===== src/rtl/traffic_intersection_ctrl.sv =====
// Two-road intersection sequencer: NS main road, EW side road and a pedestrian phase,
// with a free-running tick prescaler, per-phase timer and latched requests.
module traffic_intersection_ctrl #(
    parameter int TICK_DIV   = 4,
    parameter int GREEN_MIN  = 4,
    parameter int YELLOW_T   = 2,
    parameter int ALLRED_T   = 1,
    parameter int EW_GREEN_T = 3,
    parameter int WALK_T     = 3
) (
    input  logic       CLK,
    input  logic       reset,
    input  logic       ew_car,
    input  logic       ped_req,
    output logic       ns_red,
    output logic       ns_yel,
    output logic       ns_grn,
    output logic       ew_red,
    output logic       ew_yel,
    output logic       ew_grn,
    output logic       walk,
    output logic [2:0] state_o
);

    typedef enum logic [2:0] {
        NS_GREEN = 3'd0,
        NS_YEL   = 3'd1,
        RED_A    = 3'd2,
        WALK     = 3'd3,
        EW_GREEN = 3'd4,
        EW_YEL   = 3'd5,
        RED_B    = 3'd6
    } state_t;

    localparam logic [7:0] DIV_LAST   = 8'(TICK_DIV - 1);
    localparam logic [7:0] GMIN_LAST  = 8'(GREEN_MIN - 1);
    localparam logic [7:0] YEL_LAST   = 8'(YELLOW_T - 1);
    localparam logic [7:0] AR_LAST    = 8'(ALLRED_T - 1);
    localparam logic [7:0] EWG_LAST   = 8'(EW_GREEN_T - 1);
    localparam logic [7:0] WALK_LAST  = 8'(WALK_T - 1);

    state_t     state;
    state_t     state_nxt;
    logic [7:0] pre;
    logic [7:0] t;
    logic       car_pend;
    logic       ped_pend;
    logic       tick;
    logic       car_any;
    logic       ped_any;
    logic       changing;

    assign tick     = (pre == DIV_LAST);
    // Live request inputs count in the same cycle they are sampled, ahead of the latch.
    assign car_any  = car_pend | ew_car;
    assign ped_any  = ped_pend | ped_req;
    assign changing = (state_nxt != state);

    always_comb begin
        // NOTE: default first so every path assigns state_nxt and no latch is inferred.
        state_nxt = state;
        case (state)
            NS_GREEN: if (tick && t >= GMIN_LAST && (car_any || ped_any)) state_nxt = NS_YEL;
            NS_YEL:   if (tick && t == YEL_LAST)  state_nxt = RED_A;
            RED_A:    if (tick && t == AR_LAST)   state_nxt = ped_any ? WALK : EW_GREEN;
            WALK:     if (tick && t == WALK_LAST) state_nxt = car_any ? EW_GREEN : RED_B;
            EW_GREEN: if (tick && t == EWG_LAST)  state_nxt = EW_YEL;
            EW_YEL:   if (tick && t == YEL_LAST)  state_nxt = RED_B;
            RED_B:    if (tick && t == AR_LAST)   state_nxt = NS_GREEN;
            default:  state_nxt = RED_B;
        endcase
    end

    // NOTE: non-blocking assignments so every register samples pre-edge values together.
    always_ff @(posedge CLK) begin
        if (reset) begin
            state    <= NS_GREEN;
            pre      <= 8'd0;
            t        <= 8'd0;
            car_pend <= 1'b0;
            ped_pend <= 1'b0;
        end else begin
            state <= state_nxt;
            pre   <= tick ? 8'd0 : pre + 8'd1;

            if (changing)
                t <= 8'd0;
            else if (tick && t != 8'hFF)
                t <= t + 8'd1;

            // Entering the serving phase clears the request even if it is re-asserted now.
            if (changing && state_nxt == EW_GREEN)
                car_pend <= 1'b0;
            else if (ew_car && state != EW_GREEN)
                car_pend <= 1'b1;

            if (changing && state_nxt == WALK)
                ped_pend <= 1'b0;
            else if (ped_req && state != WALK)
                ped_pend <= 1'b1;
        end
    end

    always_comb begin
        ns_red  = 1'b1;
        ns_yel  = 1'b0;
        ns_grn  = 1'b0;
        ew_red  = 1'b1;
        ew_yel  = 1'b0;
        ew_grn  = 1'b0;
        walk    = 1'b0;
        state_o = state;
        case (state)
            NS_GREEN: begin ns_red = 1'b0; ns_grn = 1'b1; end
            NS_YEL:   begin ns_red = 1'b0; ns_yel = 1'b1; end
            EW_GREEN: begin ew_red = 1'b0; ew_grn = 1'b1; end
            EW_YEL:   begin ew_red = 1'b0; ew_yel = 1'b1; end
            WALK:     walk = 1'b1;
            default:  ;
        endcase
    end

endmodule


===== config.mk =====
export PLATFORM = asap7
export DESIGN_NAME = traffic_intersection_ctrl
export DESIGN_NICKNAME = d
export VERILOG_FILES = /design/src/rtl/traffic_intersection_ctrl.sv
export SDC_FILE = /design/constraint.sdc
export NUM_CORES = 1
export LEC_CHECK = 0
export BUFFER_PORTS_ARGS = -buffer_cell BUFx3_ASAP7_75t_R
export CAP_MARGIN = 20
export CELL_PAD_IN_SITES_DETAIL_PLACEMENT = 1
export CELL_PAD_IN_SITES_GLOBAL_PLACEMENT = 1
export CORE_MARGIN = 1
export CORE_UTILIZATION = 47
export CORNER = WC
export DETAILED_ROUTE_END_ITERATION = 16
export HOLD_SLACK_MARGIN = 6.0
export PLACE_DENSITY = 0.83
export SLEW_MARGIN = 10
export SYNTH_ARGS = -nofsm -noshare
export SYNTH_HDL_FRONTEND = slang
export SYNTH_SLANG_ARGS = --single-unit

===== constraint.sdc =====
# times in ps, capacitances in fF
create_clock -name CLK -period 660 [get_ports CLK]
set_input_delay 132 -clock CLK [delete_from_list [all_inputs] [get_ports CLK]]
set_output_delay 132 -clock CLK [all_outputs]
set_load 0.5 [all_outputs]

Word level (Yosys, flattened, before mapping)

Cells that the tools add are included.

Bits of input ports: 4
Register bits: 21
Output and inout bits: 10
Bits in writable memories: 0
Memories: 0
Latch bits: 0
Memory bits (read-only): 0

Divide/modulo/power cells: 0
Add/sub/neg operators: 2
Reduce and logical (&&, ||, !) cells: 19
Magnitude comparators: 1
Multiply operators: 0
Mux-type cells: 17
Bitwise logic cells: 2
Shift-type cells: 0
Equality and inequality tests: 15

Operators with widths:

| kind                                                 | count |
|---|---|
| 2-to-1 mux 3 bit                                     | 8 |
| one-hot mux 3 bit (7 select lines)                   | 1 |
| adder 8 x 1 -> 8 bit (second input constant)         | 2 |
| == test 8 x 2 -> 1 bit (second input constant)       | 2 |
| == test 3 bit (second input constant)                | 4 |
| OR reduction 2 bit                                   | 6 |
| logical AND 1 bit                                    | 10 |
| == test 3 x 2 -> 1 bit (second input constant)       | 3 |
| == test 8 x 1 -> 1 bit (second input constant)       | 1 |
| >= comparator 8 x 2 -> 1 bit (second input constant) | 1 |
| logical NOT 8 bit                                    | 1 |
| != test 8 bit (second input constant)                | 1 |
| 2-to-1 mux 1 bit                                     | 7 |
| == test 3 x 1 -> 1 bit (second input constant)       | 1 |
| logical NOT 3 bit                                    | 1 |
| != test 3 x 2 -> 1 bit (second input constant)       | 1 |
| != test 3 bit                                        | 1 |
| != test 3 bit (second input constant)                | 1 |
| 2-to-1 mux 2 bit                                     | 1 |
| OR 1 bit                                             | 2 |
| logical OR 1 bit                                     | 1 |

Longest topological paths before layout

Gate-level depths: netlist (run 1).

Depth after elaboration: 8
Gate-level depth with buffers: 9
Gate-level depth less buffers: 8

Worst setup path before layout (run 1)

OpenSTA, ideal clock, no wires.

Path type: register to register
Start: register t[6]
End: register t[5]
Setup slack: 162.6 ps
Cell stages (with the launch flop): 9
Required time: 633.2 ps
Data arrival time: 470.6 ps
Cell sequence: DFFHQNx1 AND4x2 AND5x2 AOI21x1 OR3x1 OR3x1 NAND2x2 OA211x2 BUFx6f

Word-level cells in the longest chain between the ends: 7
Elaborated cells between the ends (all ways): 21

RTL lines:

| element                             | RTL line | source |
|---|---|---|
| start: declaration                  | 45       | `logic [7:0] t;` |
| start signal: assignment            | 89       | `t <= t + 8'd1;` |
| >= comparator 8 x 2 -> 1 bit        | 63       | `NS_GREEN: if (tick && t >= GMIN_LAST && (car_any \|\| ped_any)) state_nxt = NS_YEL;` |
| logical AND 1 bit (2 in a row)      | 63       |  |
| 2-to-1 mux 3 bit                    | 63       |  |
| one-hot mux 3 bit (7 select lines)  | 62       | `case (state)` |
| != test 3 bit                       | 57       | `assign changing = (state_nxt != state);` |
| OR reduction 2 bit (no source line) | n/a      |  |

Parallel ways exist; a longest one is shown, timed or not.
A chain may end at the register's enable or synchronous reset.

Worst setup path after layout (run 1)

Start: register t[6]
End: register t[2]

The elaborated chain is that of the path after synthesis.

==> results of run 1 <==
-- flip-flops by register name (all words and copies together), names as in the netlist --
register / count
pre: 8
ped_pend: 1
state_o: 3
car_pend: 1
t: 8
-- cell type report --
| cell class | count | share of cell area |
|---|---|---|
| Clock buffer | 4 | 0.02015 |
| Timing Repair Buffer | 13 | 0.05420 |
| Multi-Input combinational cell | 105 | 0.5448 |
| Tap cell | 46 | 0.06393 |
| Inverter | 11 | 0.02502 |
| Sequential cell | 21 | 0.2919 |
-- power by group through the flow --
stage | registers (mW) | logic [mW] | clock network [mW]
global route | 0.0314 | 0.00510 | 0.0190
floorplan | 0.0324 | 0.00420 | 0
global placement | 0.0326 | 0.00481 | 0
finish | 0.0313 | 0.00487 | 0.0181
CTS | 0.0313 | 0.00487 | 0.0183
detailed placement | 0.0326 | 0.00486 | 0
-- cell usage in the layout, fill, tap and decap left out, types with 2 or more instances in the layout --
cell type,count
AND4x2_ASAP7_75t_R,5
OAI21x1_ASAP7_75t_R,6
AOI21x1_ASAP7_75t_R,3
NAND3x1_ASAP7_75t_R,3
OR3x1_ASAP7_75t_R,10
OR2x2_ASAP7_75t_R,3
AND5x1_ASAP7_75t_R,3
NAND2x1_ASAP7_75t_R,11
BUFx2_ASAP7_75t_R,3
XOR2x2_ASAP7_75t_R,3
NOR2x1_ASAP7_75t_R,4
DFFHQNx1_ASAP7_75t_R,21
AND5x2_ASAP7_75t_R,2
OR4x1_ASAP7_75t_R,4
BUFx3_ASAP7_75t_R,13
AND2x2_ASAP7_75t_R,10
INVx1_ASAP7_75t_R,9
AO21x1_ASAP7_75t_R,2
OA21x2_ASAP7_75t_R,4
AND3x1_ASAP7_75t_R,18
-- logic make-up (layout without fill, tap and decap cells) --
logic type	after synthesis	after routing	synth area share
buffers and inverters	17	28	0.07313
DFF	21	21	0.3233
xor gates and xnor gates	5	5	0.04311
and+or+nand+nor	78	78	0.4188
AOI/OAI and AO/OA	22	22	0.1416
-- worst max-delay path: stages, from the launching register on --
cell                  delay, ps
DFFHQNx1_ASAP7_75t_R        122
AND4x2_ASAP7_75t_R           81
AND5x2_ASAP7_75t_R           75
AOI21x1_ASAP7_75t_R          26
OR3x1_ASAP7_75t_R            54
OR3x1_ASAP7_75t_R            56
NAND2x2_ASAP7_75t_R          38
AND3x1_ASAP7_75t_R           45
-- final timing paths --
| check | startpoint | end | slack [ps] | depth (start not counted) |
|---|---|---|---|---|
| setup / recovery | t[6] | t[2] | 142 | 7 |
| hold reg to reg | pre[6] | pre[6] | 104 | 2 |
| setup reg to reg | t[6] | t[2] | 142 | 7 |
| hold / removal | reset | ped_pend | 74 | 2 |
-- per-stage QoR --
stage	util	power, mW	instance area [um^2]
global route	0.5347	0.05558	20.98
detailed placement	0.5240	0.03744	20.56
global placement	0.5240	0.03738	20.56
finish	0.5347	0.05435	20.98
CTS	0.5347	0.05454	20.98
floorplan	-	0.03664	18.94
-- routing by layer --
metal,vias to the layer above,global-route usage,part of all wire,wire [um]
M7,-,0,0,0
M6,0,0,0,0
M5,0,0.01334,0.018,6
M4,7,0.01936,0.080,27
M3,51,0.1303,0.50,169
M2,720,0.1429,0.39,133
M1,530,-,-,-
==> metrics.txt, run 1 <==
normalized max-slew margin=0.6054; cts-stage hold buffer count=0; final hold slack=74.10 ps; clock-pin transition on the worst setup and hold timing paths=60 ps; maximum number of pins on one net before global-route repair=13; vertical die dimension=8.347 um; antenna cell count=0; cts bufs inserted=3; power density cells=2591 nW/um^2; placed insts=196; sinks on the clock net=21; io pins=14; Congestion Overflow GR=0; Max-cap violations=0; worst supply voltage drop on vdd=0.9729 mV; post-synthesis to final-layout area growth=10.78%; endpoints failing setup=0; CP startpoint kind=flop; Post-Syn Instances=143; RSZ-0062 raised after global routing=no; final critical-path share of the clock period=0.7842; Remaining DRCs=0; first-pass GRT wire length=567 um; share of the yosys chip area belonging to registers=0.3233; reported net switching power=0.01289 mW; async set-or-reset flop fraction in the synthesized netlist=0; slew at the pin closest to its max-slew limit=126.3 ps; first-iteration detailed-routing DRC count=11; number of different library cells in the post-synthesis netlist=37; most common flop cell mapped by yosys=DFFHQNx1_ASAP7_75t_R; footprint of the multi-input gates=11.43 um^2; die width=8.347 um; sequential share of power=0.577; synthesized area divided by synthesized cell count=0.1324 um^2; clk_skew=6.415 ps; ANT nets after route=0; part of the total power dissipated in the clock network=0.334; combinational fraction of design power=0.090; required time reported for the critical path endpoint=712 ps; synth warn=1; final max-slew violation count=0; fill cell instance count of the final layout=279; total number of H-tree levels=1; summed instance area of the synthesized netlist=18.94 um^2; Final HPWL DP=263.6 um; critical path data arrival time=569 ps; insertion delay of the later-clocked pin in the worst-skew pair=70 ps; routed wire length per instance=1.685 um; Final Wtd Congestion=0.5240; overall routed net length=337 um; Post CTS Setup Buffer Count=0; placeable core area=39.23 um^2; total number of vias=1308; # rows=23; Synth Net Count=147; die area=69.67 um^2; type of element capturing the critical path=flop; category of the most critical setup path=flop to flop; largest area contributor in the netlist=DFFHQNx1_ASAP7_75t_R; post-layout minimum cycle time=517.6 ps; dominant cell by count in the synthesized netlist=DFFHQNx1_ASAP7_75t_R; run status=finished, final reports clean; reported leakage power=288.5 nW; vias per inst=6.540; setup slack after layout=142.4 ps; clock tree from TritonCTS=done; #FFs+latches synth=21; # port buffers=13; gr usage total=0.06329; clock tree buffer depth=2; Crit Path Max Fanout=9; Setup Slack @ Placement=155.5 ps; leading post-synthesis cells by cell area=DFFHQNx1_ASAP7_75t_R (32%), AND3x1_ASAP7_75t_R (8.3%), NAND2x1_ASAP7_75t_R (5.1%); Total Negative Setup Slacks=0 ps; internal power summed over all cells=0.04117 mW; number of instances resized during post-cts repair=0; share of layout cells above drive strength 1=0.3442; CTS root buf=BUFx2_ASAP7_75t_R; effective utilization at floorplan=0.4827; Synth top cells by count=DFFHQNx1_ASAP7_75t_R (21), AND3x1_ASAP7_75t_R (18), NAND2x1_ASAP7_75t_R (11); Seq. cell area=6.124 um^2; Sw Ratio=0.2371; endpoints failing hold=0; fin cells=200; Final Net Count=159; vias in the first global route=1279; Yosys top cell area share=0.3233; DR pass1 iterations=2; Max Clock Freq=1932 MHz; Hold Crit Class=primary input to flop
Power figures use the tool's default switching activity.
==> run 2, diff against run 1 <==
Settings changed: ABC_AREA from default to 1, CORE_UTILIZATION 47 to 46, PLACE_DENSITY 0.83 to 0.82.
Clock period 660 ps to 500 ps, I/O delays scaled along.
==> run 2 against run 1 <==
Effect of this change: register-to-register slack got worse by 110 ps; power rose by 36%; combinational power rose by 77%; critical endpoint is now t[1]; worst hold slack got worse by 29 ps; sequential share of layout area decreased by 4.0 points; critical path depth increased by 2; largest power group unchanged.
==> metrics.txt, run 2 <==
run status=finished, final reports clean (unchanged); clock-pin transition on the worst setup and hold timing paths=62 ps (was 60 ps); CP startpoint kind=flop (unchanged); first-pass GRT wire length=618 um (was 567 um); Critical-path top delay cell=DFFHQNx1_ASAP7_75t_R (unchanged); Crit Path Max Fanout=9 (unchanged); overall routed net length=360 um (was 337 um); endpoints failing hold=0 (unchanged); reported net switching power=0.01835 mW (was 0.01289 mW); DR pass1 iterations=2 (unchanged); clock tree from TritonCTS=done (unchanged); cts bufs inserted=3 (unchanged); cell breakdown of the critical path=NOR2x2 -> NAND2x1 -> NOR2x2 -> AND3x4 -> NAND2x2 -> NAND2x1 -> AOI211x1 -> NAND2x2 -> NOR2x1 (was AND4x2 -> AND5x2 -> AOI21x1 -> OR3x1 -> OR3x1 -> NAND2x2 -> AND3x1); combinational fraction of design power=0.117 (was 0.090); Final Total Pwr=0.07370 mW (was 0.05435 mW); Max Clock Freq=2130 MHz (was 1932 MHz); Synth Net Count=187 (was 147); Synth top cells by count=NOR2x1_ASAP7_75t_R (27), INVx1_ASAP7_75t_R (23), NAND2x1_ASAP7_75t_R (23) (was DFFHQNx1_ASAP7_75t_R (21), AND3x1_ASAP7_75t_R (18), NAND2x1_ASAP7_75t_R (11)); maximum cell stage delay along the critical path=111 ps (was 122 ps); final max-slew violation count=0 (unchanged); gr usage total=0.06157 (was 0.06329); Post-Syn Instances=183 (was 143); vertical die dimension=8.835 um (was 8.347 um); critical path data arrival time=519 ps (was 569 ps); antenna cell count=0 (unchanged); most frequent cells in the layout=NOR2x1_ASAP7_75t_R (27), NAND2x1_ASAP7_75t_R (23), INVx1_ASAP7_75t_R (23), DFFHQNx1_ASAP7_75t_R (21), OA21x2_ASAP7_75t_R (14) (was DFFHQNx1_ASAP7_75t_R (21), AND3x1_ASAP7_75t_R (18), BUFx3_ASAP7_75t_R (13), NAND2x1_ASAP7_75t_R (11)); utilization after layout=0.5289 (was 0.5347); maximum number of pins on one net before global-route repair=13 (unchanged); insertion delay of the later-clocked pin in the worst-skew pair=73 ps (was 70 ps); number of buffer and inverter instances along the worst setup path=0 (unchanged); die area=78.06 um^2 (was 69.67 um^2); ANT nets after route=0 (unchanged); category of the most critical setup path=flop to flop (unchanged); effective utilization at floorplan=0.4679 (was 0.4827); power density cells=3034 nW/um^2 (was 2591 nW/um^2); total number of H-tree levels=1 (unchanged); Final Wtd Congestion=0.5267 (was 0.5240); clk_skew=8.554 ps (was 6.415 ps); Congestion Overflow GR=0 (unchanged); Total Negative Setup Slacks=0 ps (unchanged); Hold Path Origin=reset (unchanged); endpoints failing setup=0 (unchanged); summed instance area of the synthesized netlist=21.49 um^2 (was 18.94 um^2); routed wire length per instance=1.446 um (was 1.685 um); dominant cell by count in the synthesized netlist=NOR2x1_ASAP7_75t_R (was DFFHQNx1_ASAP7_75t_R); number of different library cells in the post-synthesis netlist=25 (was 37); synthesized area divided by synthesized cell count=0.1174 um^2 (was 0.1324 um^2); Yosys top cell area share=0.2849 (was 0.3233); Post CTS Setup Buffer Count=0 (unchanged); RSZ-0062 raised after global routing=no (unchanged); async set-or-reset flop fraction in the synthesized netlist=0 (unchanged); startpoint of the worst register-to-register path=pre[0] (was t[6]); worst supply voltage drop on vdd=0.9487 mV (was 0.9729 mV); CTS root buf=BUFx2_ASAP7_75t_R (unchanged); Max-cap violations=0 (unchanged); Setup Slack @ Placement=42.56 ps (was 155.5 ps); required time reported for the critical path endpoint=550 ps (was 712 ps); sinks on the clock net=21 (unchanged); vias per inst=5.743 (was 6.540); # port buffers=13 (unchanged); normalized max-slew margin=0.5871 (was 0.6054); #FFs+latches synth=21 (unchanged); share of layout cells above drive strength 1=0.3116 (was 0.3442); internal power summed over all cells=0.05501 mW (was 0.04117 mW); gate family responsible for the most delay along the worst path=simple AND/OR/NAND/NOR gates (unchanged); share of the yosys chip area belonging to registers=0.2849 (was 0.3233); number of instances resized during post-cts repair=0 (unchanged); most common flop cell mapped by yosys=DFFHQNx1_ASAP7_75t_R (unchanged); post-layout minimum cycle time=469.5 ps (was 517.6 ps); vias in the first global route=1487 (was 1279); first-iteration detailed-routing DRC count=22 (was 11); Final HPWL DP=305.1 um (was 263.6 um); Remaining DRCs=0 (unchanged); leading post-synthesis cells by cell area=DFFHQNx1_ASAP7_75t_R (28%), NOR2x1_ASAP7_75t_R (11%), NAND2x1_ASAP7_75t_R (9.4%) (was DFFHQNx1_ASAP7_75t_R (32%), AND3x1_ASAP7_75t_R (8.3%), NAND2x1_ASAP7_75t_R (5.1%)); setup slack after layout=30.52 ps (was 142.4 ps); synth warn=1 (unchanged); part of the total power dissipated in the clock network=0.325 (was 0.334); Final Net Count=204 (was 159); type of element capturing the critical path=flop (unchanged); io pins=14 (unchanged); Hold Crit Class=primary input to flop (unchanged); clock tree buffer depth=2 (unchanged); startpoint of the most critical setup path=pre[0] (was t[6]); post-synthesis to final-layout area growth=13.03% (was 10.78%); reported leakage power=336.3 nW (was 288.5 nW); # rows=25 (was 23); total number of vias=1430 (was 1308); sequential share of power=0.558 (was 0.577); largest area contributor in the netlist=DFFHQNx1_ASAP7_75t_R (unchanged); die width=8.835 um (was 8.347 um); final critical-path share of the clock period=0.9390 (was 0.7842); slew at the pin closest to its max-slew limit=132.1 ps (was 126.3 ps); placeable core area=45.93 um^2 (was 39.23 um^2); Sw Ratio=0.2490 (was 0.2371); cts-stage hold buffer count=0 (unchanged); most common library cell in the layout ignoring fill and taps=NOR2x1_ASAP7_75t_R (was DFFHQNx1_ASAP7_75t_R)
[run 2: per-stage QoR]
stage,instances,cell area [um^2],hold slack (ps)
2_1_floorplan,183,21.49,88.63
6_report,249,24.29,44.89
4_1_cts,249,24.29,42.48
5_1_grt,249,24.29,39.72
3_3_place_gp,245,23.87,91.77
3_5_place_dp,245,23.87,94.62
[run 2: cells by family after synthesis]
kind of cell | count (synthesis) | synth area share
AOI/OAI and AO/OA | 35 | 0.1750
DFF | 21 | 0.2849
xor gates and xnor gates | 4 | 0.02985
buffers and inverters | 30 | 0.07734
and+or+nand+nor | 93 | 0.4328
[run 2: worst register-to-register path, stage delays in order (launching register included)]
cell and delay, ps:
DFFHQNx1_ASAP7_75t_R 111, NOR2x2_ASAP7_75t_R 40, NAND2x1_ASAP7_75t_R 36, NOR2x2_ASAP7_75t_R 44, AND3x4_ASAP7_75t_R 57, NAND2x2_ASAP7_75t_R 22, NAND2x1_ASAP7_75t_R 16, AOI211x1_ASAP7_75t_R 44
NAND2x2_ASAP7_75t_R 50, NOR2x1_ASAP7_75t_R 27
[run 2: area by class of cell]
class / instances / area (um^2)
Tap cell: 50 / 1.458
Multi-Input combinational cell: 132 / 13.71
Fill cell: 344 / 21.64
Sequential cell: 21 / 6.124
Timing Repair Buffer: 14 / 1.210
Inverter: 28 / 1.371
Clock buffer: 4 / 0.4228
[run 2: metal layers]
layer  track usage  wire length [um]
M2          0.1255               148
M3          0.1342               185
M4         0.01331                14
M5         0.02288                11
M6               0                 0
M7               0                 0
[run 2: worst paths after layout]
check,cells past startpoint,to,slack [ps]
hold reg to reg,1,t[7],93
hold / removal,2,state_o[0],45
setup reg to reg,9,t[1],31
setup / recovery,9,t[1],31
[run 2: power groups by stage]
| stage | Clock [mW] | Combinational, mW | Sequential, mW |
|---|---|---|---|
| finish | 0.0240 | 0.00862 | 0.0411 |
| global placement | 0 | 0.00853 | 0.0427 |
| global route | 0.0255 | 0.00906 | 0.0412 |
| floorplan | 0 | 0.00749 | 0.0427 |
| CTS | 0.0245 | 0.00871 | 0.0411 |
| detailed placement | 0 | 0.00867 | 0.0428 |
==> run 3, diff against run 2 <==
Settings changed: REMOVE_ABC_BUFFERS from default to 1.
==> run 3 against run 2 <==
Effect of this change: sequential power barely moved; register-to-register slack barely moved; flip-flop and latch count did not move; final area did not move; core utilization did not move; die area did not move; clock power barely moved; via count barely moved; sequential share of layout area did not move; non-clock buffer count did not move; cell count did not move; critical path depth did not move; highest routed layer unchanged.
==> metrics.txt, run 3 (synthesized netlist as in run 2, its figures left out) <==
ANT nets after route=0 (unchanged); number of instances resized during post-cts repair=0 (unchanged); type of element capturing the critical path=flop (unchanged); antenna cell count=0 (unchanged); fill cell instance count of the final layout=348 (was 344); power density cells=3027 nW/um^2 (was 3034 nW/um^2); normalized max-slew margin=0.5935 (was 0.5871); final critical-path share of the clock period=0.9378 (was 0.9390); cts-stage hold buffer count=0 (unchanged); Max Clock Freq=2133 MHz (was 2130 MHz); die width=8.835 um (unchanged); first-iteration detailed-routing DRC count=26 (was 22); clock tree from TritonCTS=done (unchanged); Layout Cell Area excl Fill=24.29 um^2 (unchanged); first-pass GRT wire length=632 um (was 618 um); worst supply voltage drop on vdd=0.7970 mV (was 0.9487 mV); vertical die dimension=8.835 um (unchanged); insertion delay of the later-clocked pin in the worst-skew pair=72 ps (was 73 ps); io pins=14 (unchanged); clock-pin transition on the worst setup and hold timing paths=62 ps (about the same); cts bufs inserted=3 (unchanged); CTS root buf=BUFx2_ASAP7_75t_R (unchanged); overall routed net length=361 um (was 360 um); # rows=25 (unchanged); Total Negative Setup Slacks=0 ps (unchanged); routed wire length per instance=1.450 um (was 1.446 um); Hold Crit Class=primary input to flop (unchanged); placeable core area=45.93 um^2 (unchanged); slew at the pin closest to its max-slew limit=130.1 ps (was 132.1 ps); Seq. cell area=6.124 um^2 (unchanged); Crit Path Max Fanout=9 (unchanged); clock tree buffer depth=2 (unchanged); placed insts=245 (unchanged); effective utilization at floorplan=0.4679 (unchanged); critical path data arrival time=517 ps (was 519 ps); clk_skew=8.727 ps (was 8.554 ps); post-synthesis to final-layout area growth=13.03% (unchanged); die area=78.06 um^2 (unchanged); sinks on the clock net=21 (unchanged); share of layout cells above drive strength 1=0.3116 (unchanged); reported leakage power=336.3 nW (unchanged); endpoints failing hold=0 (unchanged); vias in the first global route=1494 (was 1487); category of the most critical setup path=flop to flop (unchanged); CP startpoint kind=flop (unchanged); endpoints failing setup=0 (unchanged); final max-slew violation count=0 (unchanged); Final Total Pwr=0.07353 mW (was 0.07370 mW); maximum number of pins on one net before global-route repair=13 (unchanged); required time reported for the critical path endpoint=548 ps (was 550 ps); post-layout minimum cycle time=468.9 ps (was 469.5 ps); Post CTS Setup Buffer Count=0 (unchanged); most frequent cells in the layout=NOR2x1_ASAP7_75t_R (27), NAND2x1_ASAP7_75t_R (23), INVx1_ASAP7_75t_R (23), DFFHQNx1_ASAP7_75t_R (21), OA21x2_ASAP7_75t_R (14) (unchanged); fin cells=249 (unchanged); gr usage total=0.06164 (was 0.06157); footprint of the multi-input gates=13.71 um^2 (unchanged); most common library cell in the layout ignoring fill and taps=NOR2x1_ASAP7_75t_R (unchanged); Max-cap violations=0 (unchanged); DP Area=23.87 um^2 (unchanged); Remaining DRCs=0 (unchanged); total number of H-tree levels=1 (unchanged); Final Wtd Congestion=0.5228 (was 0.5267); DR pass1 iterations=2 (unchanged); Final Net Count=204 (unchanged); total number of vias=1429 (was 1430); # port buffers=13 (unchanged); vias per inst=5.739 (was 5.743); Final HPWL DP=307 um (was 305.1 um); run status=finished, final reports clean (unchanged); RSZ-0062 raised after global routing=no (unchanged); Congestion Overflow GR=0 (unchanged)
-- run 3: cell counts in the layout (fill, tap and decap cells not counted) --
No cell type changed its count.
-- run 3: worst paths after layout --
kind         startpoint    endpoint  slack, ps  cells after the start
min reg2reg        t[7]        t[7]         94                      1
max              pre[0]        t[1]         31                      9
max reg2reg      pre[0]        t[1]         31                      9
min               reset  state_o[1]         48                      2
-- run 3: layout make-up --
cell class              count  share of cell area
multi-input cells         132              0.5642
flip-flops and latches     21              0.2521
well taps                  50             0.06002
inverters                  28             0.05642
repair buffers             14             0.04982
clock buffers               4             0.01741
-- run 3: where the power goes --
group | internal, mW | total (mW) | switching, mW | leakage [nW]
sequential | 0.0401 | 0.0411 | 0.000951 | 54.7
clock | 0.0114 | 0.0237 | 0.0123 | 7.07
combinational | 0.00351 | 0.00871 | 0.00493 | 274
-- run 3: stage by stage --
stage | utilization | worst slack (ps) | hold slack, ps
after global routing | 0.5289 | 18.63 | 45.54
after CTS | 0.5289 | 31.78 | 45.01
after global placement | 0.5197 | 45.05 | 91.84
final | 0.5289 | 31.12 | 47.93
after detailed placement | 0.5197 | 41.39 | 95.52
after floorplan | - | 69.40 | 88.63
-- run 3: worst max-delay path, cell delays in order (launching register included) --
cell,delay [ps]
DFFHQNx1_ASAP7_75t_R,111
NOR2x2_ASAP7_75t_R,39
NAND2x1_ASAP7_75t_R,35
NOR2x2_ASAP7_75t_R,45
AND3x4_ASAP7_75t_R,57
NAND2x2_ASAP7_75t_R,22
NAND2x1_ASAP7_75t_R,16
AOI211x1_ASAP7_75t_R,42
NAND2x2_ASAP7_75t_R,47
NOR2x1_ASAP7_75t_R,25
-- run 3: routing by layer --
metal	global-route usage	up-vias	wire (um)
M1	-	610	-
M2	0.1338	774	152
M3	0.1342	38	185
M4	0.01384	7	16
M5	0.01339	0	6
M6	0	0	0
M7	0	-	0
